## config.mk

```make
export PLATFORM = asap7
export DESIGN_NAME = wb_obi_bridge
export DESIGN_NICKNAME = d
export VERILOG_FILES = /design/src/rtl/wb_obi_bridge.sv
export SDC_FILE = /design/constraint.sdc
export NUM_CORES = 1
export LEC_CHECK = 0
export BUFFER_PORTS_ARGS = -buffer_cell BUFx2_ASAP7_75t_R
export CAP_MARGIN = 20
export CORE_ASPECT_RATIO = 1.75
export CORE_MARGIN = 2
export CORE_UTILIZATION = 45
export CORNER = BC
export CTS_CLUSTER_DIAMETER = 30
export DETAILED_ROUTE_END_ITERATION = 8
export PLACE_DENSITY = 0.87
export SLEW_MARGIN = 20
export SYNTH_ARGS = -nofsm -noshare
export SYNTH_HDL_FRONTEND = slang
export SYNTH_SLANG_ARGS = --single-unit
```

## constraint.sdc

```tcl
# times in ps, capacitances in fF
create_clock -name clk -period 175 [get_ports clk]
set_input_delay 17.5 -clock clk [delete_from_list [all_inputs] [get_ports clk]]
set_output_delay 17.5 -clock clk [all_outputs]
set_load 2 [all_outputs]
```

## src/rtl/wb_obi_bridge.sv

```systemverilog
// Wishbone-classic slave to OBI master bridge. One transfer in flight, registered outputs.
// FSM encoding on dbg_state: 0=IDLE, 1=REQ, 2=RESP, 3=DONE.
module wb_obi_bridge #(
    parameter int unsigned ADDR_WIDTH = 20,
    parameter int unsigned DATA_WIDTH = 32,
    parameter logic [31:0] BASE_ADDR  = 32'h0000_0000
) (
    input  logic                      clk,
    input  logic                      rst_n,
    input  logic                      wbs_cyc_i,
    input  logic                      wbs_stb_i,
    input  logic                      wbs_we_i,
    input  logic [DATA_WIDTH/8-1:0]   wbs_sel_i,
    input  logic [ADDR_WIDTH-1:0]     wbs_adr_i,
    input  logic [DATA_WIDTH-1:0]     wbs_dat_i,
    output logic [DATA_WIDTH-1:0]     wbs_dat_o,
    output logic                      wbs_ack_o,
    output logic                      wbs_err_o,
    output logic                      obi_req_o,
    input  logic                      obi_gnt_i,
    output logic [31:0]               obi_addr_o,
    output logic                      obi_we_o,
    output logic [DATA_WIDTH/8-1:0]   obi_be_o,
    output logic [DATA_WIDTH-1:0]     obi_wdata_o,
    input  logic                      obi_rvalid_i,
    input  logic [DATA_WIDTH-1:0]     obi_rdata_i,
    input  logic                      obi_err_i,
    output logic [1:0]                dbg_state
);

    typedef enum logic [1:0] {
        IDLE = 2'd0,
        REQ  = 2'd1,
        RESP = 2'd2,
        DONE = 2'd3
    } state_t;

    state_t state;
    logic   live;

    assign dbg_state = state;

    // Handshakes: a WB strobe is taken only in IDLE and answered by one ack/err
    // pulse; the OBI request holds every field stable until the cycle gnt is seen,
    // and rvalid (which qualifies err/rdata) is only looked at after the grant.
    always_ff @(posedge clk or negedge rst_n) begin
        if (!rst_n) begin
            state       <= IDLE;
            live        <= 1'b0;
            wbs_dat_o   <= '0;
            wbs_ack_o   <= 1'b0;
            wbs_err_o   <= 1'b0;
            obi_req_o   <= 1'b0;
            obi_addr_o  <= '0;
            obi_we_o    <= 1'b0;
            obi_be_o    <= '0;
            obi_wdata_o <= '0;
        end else begin
            wbs_ack_o <= 1'b0;
            wbs_err_o <= 1'b0;
            case (state)
                IDLE: begin
                    if (wbs_cyc_i && wbs_stb_i) begin
                        obi_addr_o  <= (BASE_ADDR + 32'(wbs_adr_i)) & 32'hFFFF_FFFC;
                        obi_we_o    <= wbs_we_i;
                        obi_be_o    <= wbs_sel_i;
                        obi_wdata_o <= wbs_dat_i;
                        obi_req_o   <= 1'b1;
                        live        <= 1'b1;
                        state       <= REQ;
                    end
                end
                REQ: begin
                    // The request stays up until granted even if the WB side gives up.
                    if (!wbs_cyc_i) live <= 1'b0;
                    if (obi_gnt_i) begin
                        obi_req_o <= 1'b0;
                        state     <= RESP;
                    end
                end
                RESP: begin
                    if (obi_rvalid_i) begin
                        if (!live || !wbs_cyc_i) begin
                            live  <= 1'b0;
                            state <= IDLE;
                        end else if (obi_err_i) begin
                            wbs_err_o <= 1'b1;
                            state     <= DONE;
                        end else begin
                            wbs_ack_o <= 1'b1;
                            if (!obi_we_o) wbs_dat_o <= obi_rdata_i;
                            state <= DONE;
                        end
                    end else if (!wbs_cyc_i) begin
                        live <= 1'b0;
                    end
                end
                DONE: begin
                    live  <= 1'b0;
                    state <= IDLE;
                end
                default: state <= IDLE;
            endcase
        end
    end

endmodule

```

==> results of run 1 <==
## how the worst max path moves through the flow
stage | depth (start not counted) | end | start
6_report | 5 | wbs_dat_o[0] | dbg_state[0]
5_1_grt | 5 | wbs_dat_o[0] | dbg_state[1]
4_1_cts | 5 | wbs_dat_o[0] | dbg_state[0]
3_5_place_dp | 5 | obi_wdata_o[0] | dbg_state[1]
3_3_place_gp | 4 | obi_addr_o[2] | dbg_state[1]
2_1_floorplan | 5 | obi_wdata_o[25] | dbg_state[1]
## sequential cells by signal, summed over array words and instances, names as in the netlist
| register | count |
|---|---|
| wbs_err_o | 1 |
| wbs_dat_o | 32 |
| obi_wdata_o | 32 |
| live | 1 |
| obi_addr_o | 18 |
| obi_be_o | 4 |
| dbg_state | 2 |
| obi_req_o | 1 |
| wbs_ack_o | 1 |
| obi_we_o | 1 |
## placed cells by master (no fill, tap or decap), types with 2 or more instances in the layout
cell and n:
BUFx2 350, INVx1 95, DFFASRHQNx1 93, TIEHIx1 93
AO21x1 58, NOR2x1 55, AND3x1 36, AO21x2 29
TIELOx1 14, BUFx6f 12, BUFx4 9, BUFx3 7
AND2x4 2, OA21x2 2, INVx3 2
## cell families (layout without fill, tap and decap cells)
logic type / count (synthesis) / in the layout / synth area share
buffers and inverters: 133 / 478 / 0.126
AND/OR/NAND/NOR: 97 / 97 / 0.145
flip-flops: 93 / 93 / 0.582
AO/OA/AOI/OAI: 92 / 92 / 0.143
other: 2 / 107 / 0.00145
adder cells (fa/ha/maj): 1 / 1 / 0.00217
## critical path: stages, from the launching register on
cell         delay [ps]
DFFASRHQNx1          47
AND2x4               16
AND5x2               36
BUFx6f               20
AND3x1               21
AO21x2               13
## power groups by stage
| stage | combinational (mW) | sequential [mW] | clock (mW) |
|---|---|---|---|
| 4_1_cts | 1.90 | 1.56 | 0.456 |
| 2_1_floorplan | 1.18 | 1.55 | 0 |
| 6_report | 1.92 | 1.57 | 0.453 |
| 5_1_grt | 2.01 | 1.58 | 0.478 |
| 3_3_place_gp | 1.77 | 1.58 | 0 |
| 3_5_place_dp | 1.80 | 1.58 | 0 |
## metal layers
| metal | GRT usage | share of wire |
|---|---|---|
| M7 | 0 | 0 |
| M6 | 0 | 0 |
| M5 | 0.0403 | 0.081 |
| M4 | 0.0360 | 0.11 |
| M3 | 0.201 | 0.52 |
| M2 | 0.154 | 0.28 |
## layout make-up
| cell class | count | area [sq um] |
|---|---|---|
| Clock inverter | 3 | 0.233 |
| Fill cell | 532 | 37.1 |
| Inverter | 96 | 4.21 |
| Clock buffer | 13 | 1.37 |
| Sequential cell | 93 | 35.3 |
| Timing Repair Buffer | 366 | 27.7 |
| Multi-Input combinational cell | 190 | 17.6 |
| Tie cell | 107 | 4.68 |
| Tap cell | 112 | 3.27 |
## repair_timing
item | in CTS | in global routing
gates resized for setup | 0 | 1
setup endpoints to repair | 1 | 13
pin swaps | 0 | 0
setup buffers | 1 | 0
hold endpoints to repair | 111 | 8
hold buffers | 154 | 8
==> impl_metrics.tcl, run 1 <==
set metrics [dict create \
    netSwitchingFraction 0.372 \
    synth_seq_cells 93 \
    vdd_ir_drop_max_mv 10.1 \
    grt_pass1_vias 5422 \
    ios 202 \
    fp.dieH_um 19.3 \
    hold_class "in2reg" \
    m4WireLength_um 210 \
    routed_wl_um 1870 \
    dp.cells 801 \
    ys_types 24 \
    clock_latency_ps 48 \
    tightest_slew_ps 77.0 \
    yosysWarnings 1 \
    drt-m2-wl_um 532 \
    powerDensity_nw_per_um2 41800 \
    fin_cells 980 \
    r2r_setup_slack_ps 3 \
    row_count 56 \
    power.switching_mw 1.46 \
    whs_path_depth 4 \
    grt_usage 0.0888 \
    dp_hpwl_um 1340 \
    fp.dieW_um 12.8 \
    design_area_sq_um 94.3 \
    seq_area_frac_synth 0.582 \
    combPwrFrac 0.487 \
    synth_top_cell_area_share 0.582 \
    antenna_cells 0 \
    cp-end-kind "register" \
    cts.clk_slew.worst_paths_ps 22 \
    p_int_mw 2.48 \
    dpl_cell_area_sq_um 80.8 \
    pwr-share-clk 0.115 \
    h-tree-depth 3 \
    syn-cell-area_sq_um 60.5 \
    whs_ps 2.18 \
    rsz0062_at_grt "false" \
    min_period_ps 172 \
    ys.flop_type "DFFASRHQNx1" \
    nNetsFinal 959 \
    cts_buffers 9 \
    setup_ws_ps 2.57 \
    finalSetupTns_ps 0 \
    p_leak_nw 43.6 \
    cts_tree "built" \
    syn-instance-count 418 \
    maxCapViolCount 0 \
    drt_iter0_markers 163 \
    crit_type "reg2reg" \
    drv_slew 0 \
    detail_route.first_pass.iterations 4 \
    overflow 0 \
    totalPowerFinal_mw 3.94 \
    port_buffers 185 \
    grt_max_degree 27 \
    core-area_sq_um 131 \
    avgViaCountPerCell 5.55 \
    vias 5441 \
    die_area_sq_um 247 \
    start_util 0.461 \
    timing.fmax_mhz 5800 \
    synth_common_cells "INVx1, DFFASRHQNx1, AO21x1" \
    startpoint_type "register" \
    wl_m3_um 972 \
    fin_crit_sh 0.985 \
    final-hold-violation-count 0 \
    yosysTopAreaCell "DFFASRHQNx1" \
    arrival_ps 206 \
    grt_pass1_wl_um 2810 \
    reg2reg_depth 5 \
    cp_data_required_time_ps 209 \
    yosys.cell_count.top_type "INVx1" \
    min_from "obi_rdata_i[5]" \
    place_congestion 0.561 \
    final_antenna_net_count 0 \
    synth_area_per_cell_sq_um 0.145 \
    pwr-share-seq 0.398 \
    final_util 0.718 \
    clkSinkCount 93 \
    dpl_worst_slack_ps 9.68 \
    path_max_fanout 17 \
    r2r_start "dbg_state[0]" \
    drc_errors 0 \
    status "completed" \
    regToRegEndpoint "wbs_dat_o[0]" \
    finalSetupViolCount 0 \
    root_buffer "BUFx4" \
    area_growth_pct 55.8 \
    synth-async-reset-ratio 1.00 \
    synth_area_leaders "DFFASRHQNx1, AO21x1, NOR2x1" \
    routedWlPerCell_um 1.91 \
    drive_gt1_frac 0.484 \
    skew_ps 3.73 \
    max-clock-path-buffers 2 \
    min_to "wbs_dat_o[5]" \
    maxSlewHeadroom 0.759 \
]
(Power assumes the default switching activity.)
==> run 2: changes to the inputs <==
- CORE_ASPECT_RATIO: 1.75 -> 0.6
==> run 2 against run 1 <==
Compared with the run above:
- the run now ends with negative hold slack unresolved
- non-clock buffer count fell by 1
- worst hold slack got worse by 2.8 ps
- die area fell by 0.24%
- setup slack improved by 3.8 ps
- sequential power barely moved
- combinational power barely moved
- power fell by 1.1%
- largest cell class unchanged
- flip-flop and latch count did not move
- clock power fell by 7.1%
- critical endpoint is now obi_wdata_o[8]
- cell area fell by 1.9%
==> impl_metrics.tcl, run 2 (synthesis results as in run 1) <==
set metrics [dict create \
    skew_ps 2.65 \
    p_int_mw 2.44 \
    ios 202 \
    hold_class "in2async" \
    area_growth_pct 52.8 \
    grt_pass1_wl_um 2810 \
    antenna_cells 0 \
    regToRegEndpoint "obi_wdata_o[8]" \
    max-clock-path-buffers 2 \
    whs_ps -0.658 \
    grt_max_degree 37 \
    pwr-share-clk 0.108 \
    startpoint_type "register" \
    nNetsFinal 958 \
    detail_route.first_pass.iterations 4 \
    start_util 0.470 \
    combPwrFrac 0.491 \
    fp.dieW_um 19.0 \
    routed_wl_um 1870 \
    finalSetupViolCount 0 \
    cts_buffers 9 \
    power.switching_mw 1.46 \
    crit_start "dbg_state[1]" \
    tightest_slew_ps 57.2 \
    netSwitchingFraction 0.375 \
    timing.fmax_mhz 5930 \
    use_m3 0.185 \
    place_congestion 0.554 \
    setup_ws_ps 6.36 \
    reg2reg_depth 5 \
    cp_data_required_time_ps 219 \
    p_leak_nw 43.0 \
    maxSlewHeadroom 0.821 \
    port_buffers 185 \
    fill_cells 581 \
    cp-end-kind "register" \
    final_antenna_net_count 0 \
    largest_registers "obi_wdata_o: 32 flops, wbs_dat_o: 32 flops, obi_addr_o: 18 flops" \
    status "finished, violations left" \
    die_area_sq_um 246 \
    vias 5485 \
    maxCapViolCount 0 \
    grtUsagem2 0.169 \
    root_buffer "BUFx4" \
    drv_slew 0 \
    path_max_fanout 34 \
    most-common-layout-cells "BUFx2, INVx1, DFFASRHQNx1, TIEHIx1, AO21x1" \
    rsz0062_at_grt "false" \
    fp.dieH_um 13.0 \
    r2r_setup_slack_ps 6 \
    drive_gt1_frac 0.483 \
    top_usage_layer "M3" \
    arrival_ps 212 \
    pwr-share-seq 0.401 \
    violations "negative hold slack" \
    row_count 32 \
    final-hold-violation-count 3 \
    fin_crit_sh 0.964 \
    crit_type "reg2reg" \
    dpl_cell_area_sq_um 79.0 \
    h-tree-depth 3 \
    core-area_sq_um 129 \
    clkSinkCount 93 \
    grt_usage 0.0894 \
    dpl_worst_slack_ps 9.50 \
    layout_commonest_cell "BUFx2" \
    finalSetupTns_ps 0 \
    vdd_ir_drop_max_mv 9.98 \
    drc_errors 0 \
    drt_iter0_markers 210 \
    final_util 0.718 \
    design_area_sq_um 92.5 \
    clock_latency_ps 47 \
    grt_pass1_vias 5286 \
    dp_hpwl_um 1310 \
    min_period_ps 169 \
    avgViaCountPerCell 5.89 \
    overflow 0 \
    endpoint "obi_wdata_o[8]" \
    cts.clk_slew.worst_paths_ps 21 \
    grt_use_m4 0.0482 \
    routedWlPerCell_um 2.01 \
    r2r_start "dbg_state[1]" \
    powerDensity_nw_per_um2 42100 \
    cts_tree "built" \
]
[run 2: cell count changes in the layout (fill, tap and decap cells not counted), sizes merged]
cell and delta:
BUF -2, INV +1
[run 2: power groups by stage]
stage	Sequential (mW)	Combinational, mW	Clock, mW
after global routing	1.58	2.01	0.443
after floorplan	1.55	1.18	0
after CTS	1.56	1.89	0.426
final	1.56	1.91	0.421
after global placement	1.57	1.77	0
after detailed placement	1.58	1.79	0
[run 2: what timing repair did]
item	CTS	global route
endpoints found under the hold margin	105	8
setup buffers	1	0
hold buffers	154	8
resized for setup	0	2
endpoints found under the setup margin	1	6
[run 2: worst min-delay path by stage]
stage	startpoint	to	slack [ps]
detailed placement	rst_n	obi_addr_o[3]	30
global route	obi_rdata_i[17]	wbs_dat_o[17]	0.06
global placement	rst_n	obi_addr_o[3]	30
floorplan	rst_n	dbg_state[0]	0.6
CTS	obi_rdata_i[20]	wbs_dat_o[20]	0.2
finish	rst_n	obi_wdata_o[4]	-0.7
[run 2: metal layers]
metal | wire, um | part of all wire
M2 | 566 | 0.30
M3 | 893 | 0.48
M4 | 265 | 0.14
M5 | 143 | 0.077
M6 | 0 | 0
M7 | 0 | 0
[run 2: per-stage QoR]
stage / instances / power, mW
global placement: 752 / 3.34
CTS: 923 / 3.88
global route: 931 / 4.03
floorplan: 523 / 2.73
detailed placement: 752 / 3.38
finish: 931 / 3.90
[run 2: area by class of cell]
cell class	instances	area, sq um	share of cell area
sequential	93	35.3	0.381
clock inverter	4	0.292	0.00315
tie	107	4.68	0.0506
multi-input combinational	190	17.6	0.191
tap	64	1.87	0.0202
timing repair buffer	365	27.4	0.296
inverter	96	4.21	0.0456
clock buffer	12	1.14	0.0123
[run 2: critical path: stages (launching register included)]
cell and delay [ps]:
DFFASRHQNx1 50, AND3x1 26, AND2x4 21, BUFx6f 22, NOR2x1 13, AO21x1 17
==> run 3: changes to the inputs <==
- BUFFER_PORTS_ARGS: -buffer_cell BUFx2_ASAP7_75t_R -> -buffer_cell BUFx3_ASAP7_75t_R
==> run 3 against run 2 <==
Compared with the run above:
- the run now ends clean
- clock skew rose by 0.11 ps
- wire length fell by 2.9%
- via count fell by 1.6%
- largest cell class unchanged
==> impl_metrics.tcl, run 3 (synthesis results as in run 1) <==
set metrics [dict create \
    final_util 0.740 \
    overflow 0 \
    drive_gt1_frac 0.483 \
    root_buffer "BUFx4" \
    cts_buffers 9 \
    routedWlPerCell_um 1.95 \
    cp_data_required_time_ps 218 \
    fin_crit_sh 0.981 \
    crit_type "reg2reg" \
    tightest_slew_ps 122 \
    vias 5397 \
    hold_class "in2reg" \
    rsz0062_at_grt "false" \
    powerDensity_nw_per_um2 42500 \
    cts.clk_slew.worst_paths_ps 19 \
    crit_start "dbg_state[1]" \
    dp_hpwl_um 1260 \
    fill_cells 565 \
    arrival_ps 215 \
    fp.dieW_um 19.0 \
    port_buffers 185 \
    p_leak_nw 47.4 \
    status "completed" \
    finalSetupTns_ps 0 \
    nNetsFinal 959 \
    maxSlewHeadroom 0.617 \
    grt_pass1_vias 5305 \
    clock_latency_ps 47 \
    clkSinkCount 93 \
    routed_wl_um 1810 \
    row_count 32 \
    final_antenna_net_count 0 \
    layout_commonest_cell "BUFx3" \
    startpoint_type "register" \
    grt_usage 0.0877 \
    min_from "obi_rdata_i[23]" \
    timing.fmax_mhz 5820 \
    place_congestion 0.561 \
    antenna_cells 0 \
    fp.dieH_um 13.0 \
    die_area_sq_um 246 \
    cts_tree "built" \
    avgViaCountPerCell 5.80 \
    grt_pass1_wl_um 2780 \
    setup_ws_ps 3.30 \
    largest_registers "obi_wdata_o: 32 flops, wbs_dat_o: 32 flops, obi_addr_o: 18 flops" \
    drt_iter0_markers 161 \
    ios 202 \
    h-tree-depth 3 \
    r2r_start "dbg_state[1]" \
    path_max_fanout 44 \
    max-clock-path-buffers 2 \
    dpl_worst_slack_ps 10.7 \
    area_growth_pct 57.5 \
    detail_route.first_pass.iterations 4 \
    grt_max_degree 45 \
    drv_slew 0 \
    core-area_sq_um 129 \
    most-common-layout-cells "BUFx3, BUFx2, INVx1" \
    vdd_ir_drop_max_mv 10.9 \
    start_util 0.470 \
    skew_ps 2.76 \
    maxCapViolCount 0 \
    cp-end-kind "register" \
    drc_errors 0 \
    finalSetupViolCount 0 \
    whs_ps 2.17 \
    final-hold-violation-count 0 \
    min_period_ps 172 \
]
==> run 3: cell types whose count changed in the layout (fill, tap and decap cells not counted) <==
cell / change
INVx4: +1
INVx3: -1
BUFx10: -1
BUFx6f: -1
BUFx4f: +1
BUFx3: +182
BUFx24: +1
BUFx2: -182
==> run 3: report_power, final <==
part,leakage [nW],switching [mW],internal (mW)
sequential,10.3,0.242,1.32
clock,0.984,0.257,0.150
combinational,36.2,0.959,1.13
==> run 3: cell type report <==
class	count	area, sq um	area share
tie cells	107	4.68	0.0491
repair buffers	366	30.3	0.318
clock buffers	11	1.06	0.0112
multi-input cells	190	17.6	0.185
flip-flops and latches	93	35.3	0.370
inverters	96	4.21	0.0442
well taps	64	1.87	0.0196
clock inverters	4	0.306	0.00321
==> run 3: worst paths after layout <==
check / endpoint / slack (ps) / depth (start not counted)
worst max register to register: obi_wdata_o[22] / 3 / 5
max in group asynchronous: obi_wdata_o[6] / 115 / 4
worst max-delay path: obi_wdata_o[22] / 3 / 5
worst min-delay path: wbs_dat_o[23] / 2 / 4
min in group asynchronous: obi_addr_o[7] / 6 / 4
worst min register to register: wbs_dat_o[23] / 49 / 2
==> run 3: routing by layer <==
| metal | GRT usage | vias up | wire (um) |
|---|---|---|---|
| M7 | 0 | - | 0 |
| M6 | 0 | 0 | 0 |
| M5 | 0.0375 | 0 | 151 |
| M4 | 0.0483 | 130 | 257 |
| M3 | 0.180 | 474 | 850 |
| M2 | 0.165 | 2753 | 555 |
| M1 | - | 2040 | - |
==> run 3: per-stage QoR <==
step / cells / total power, mW / instance area, sq um
2_1_floorplan: 523 / 2.73 / 65.1
3_3_place_gp: 749 / 3.53 / 81.7
3_5_place_dp: 749 / 3.56 / 81.7
4_1_cts: 920 / 4.05 / 94.5
5_1_grt: 931 / 4.20 / 95.4
6_report: 931 / 4.06 / 95.4
==> run 3: timing repair <==
action,4_1_cts,5_1_grt
setup endpoints to repair,1,17
endpoints found under the hold margin,125,11
setup buffers,1,0
hold buffers,155,11
resized for setup,1,1
pin swaps,0,0
==> run 3: critical path: stages, from the launching register on <==
cell,delay (ps)
DFFASRHQNx1,51
AND3x1,25
AND2x4,20
BUFx24,21
NOR2x1,14
AO21x1,17
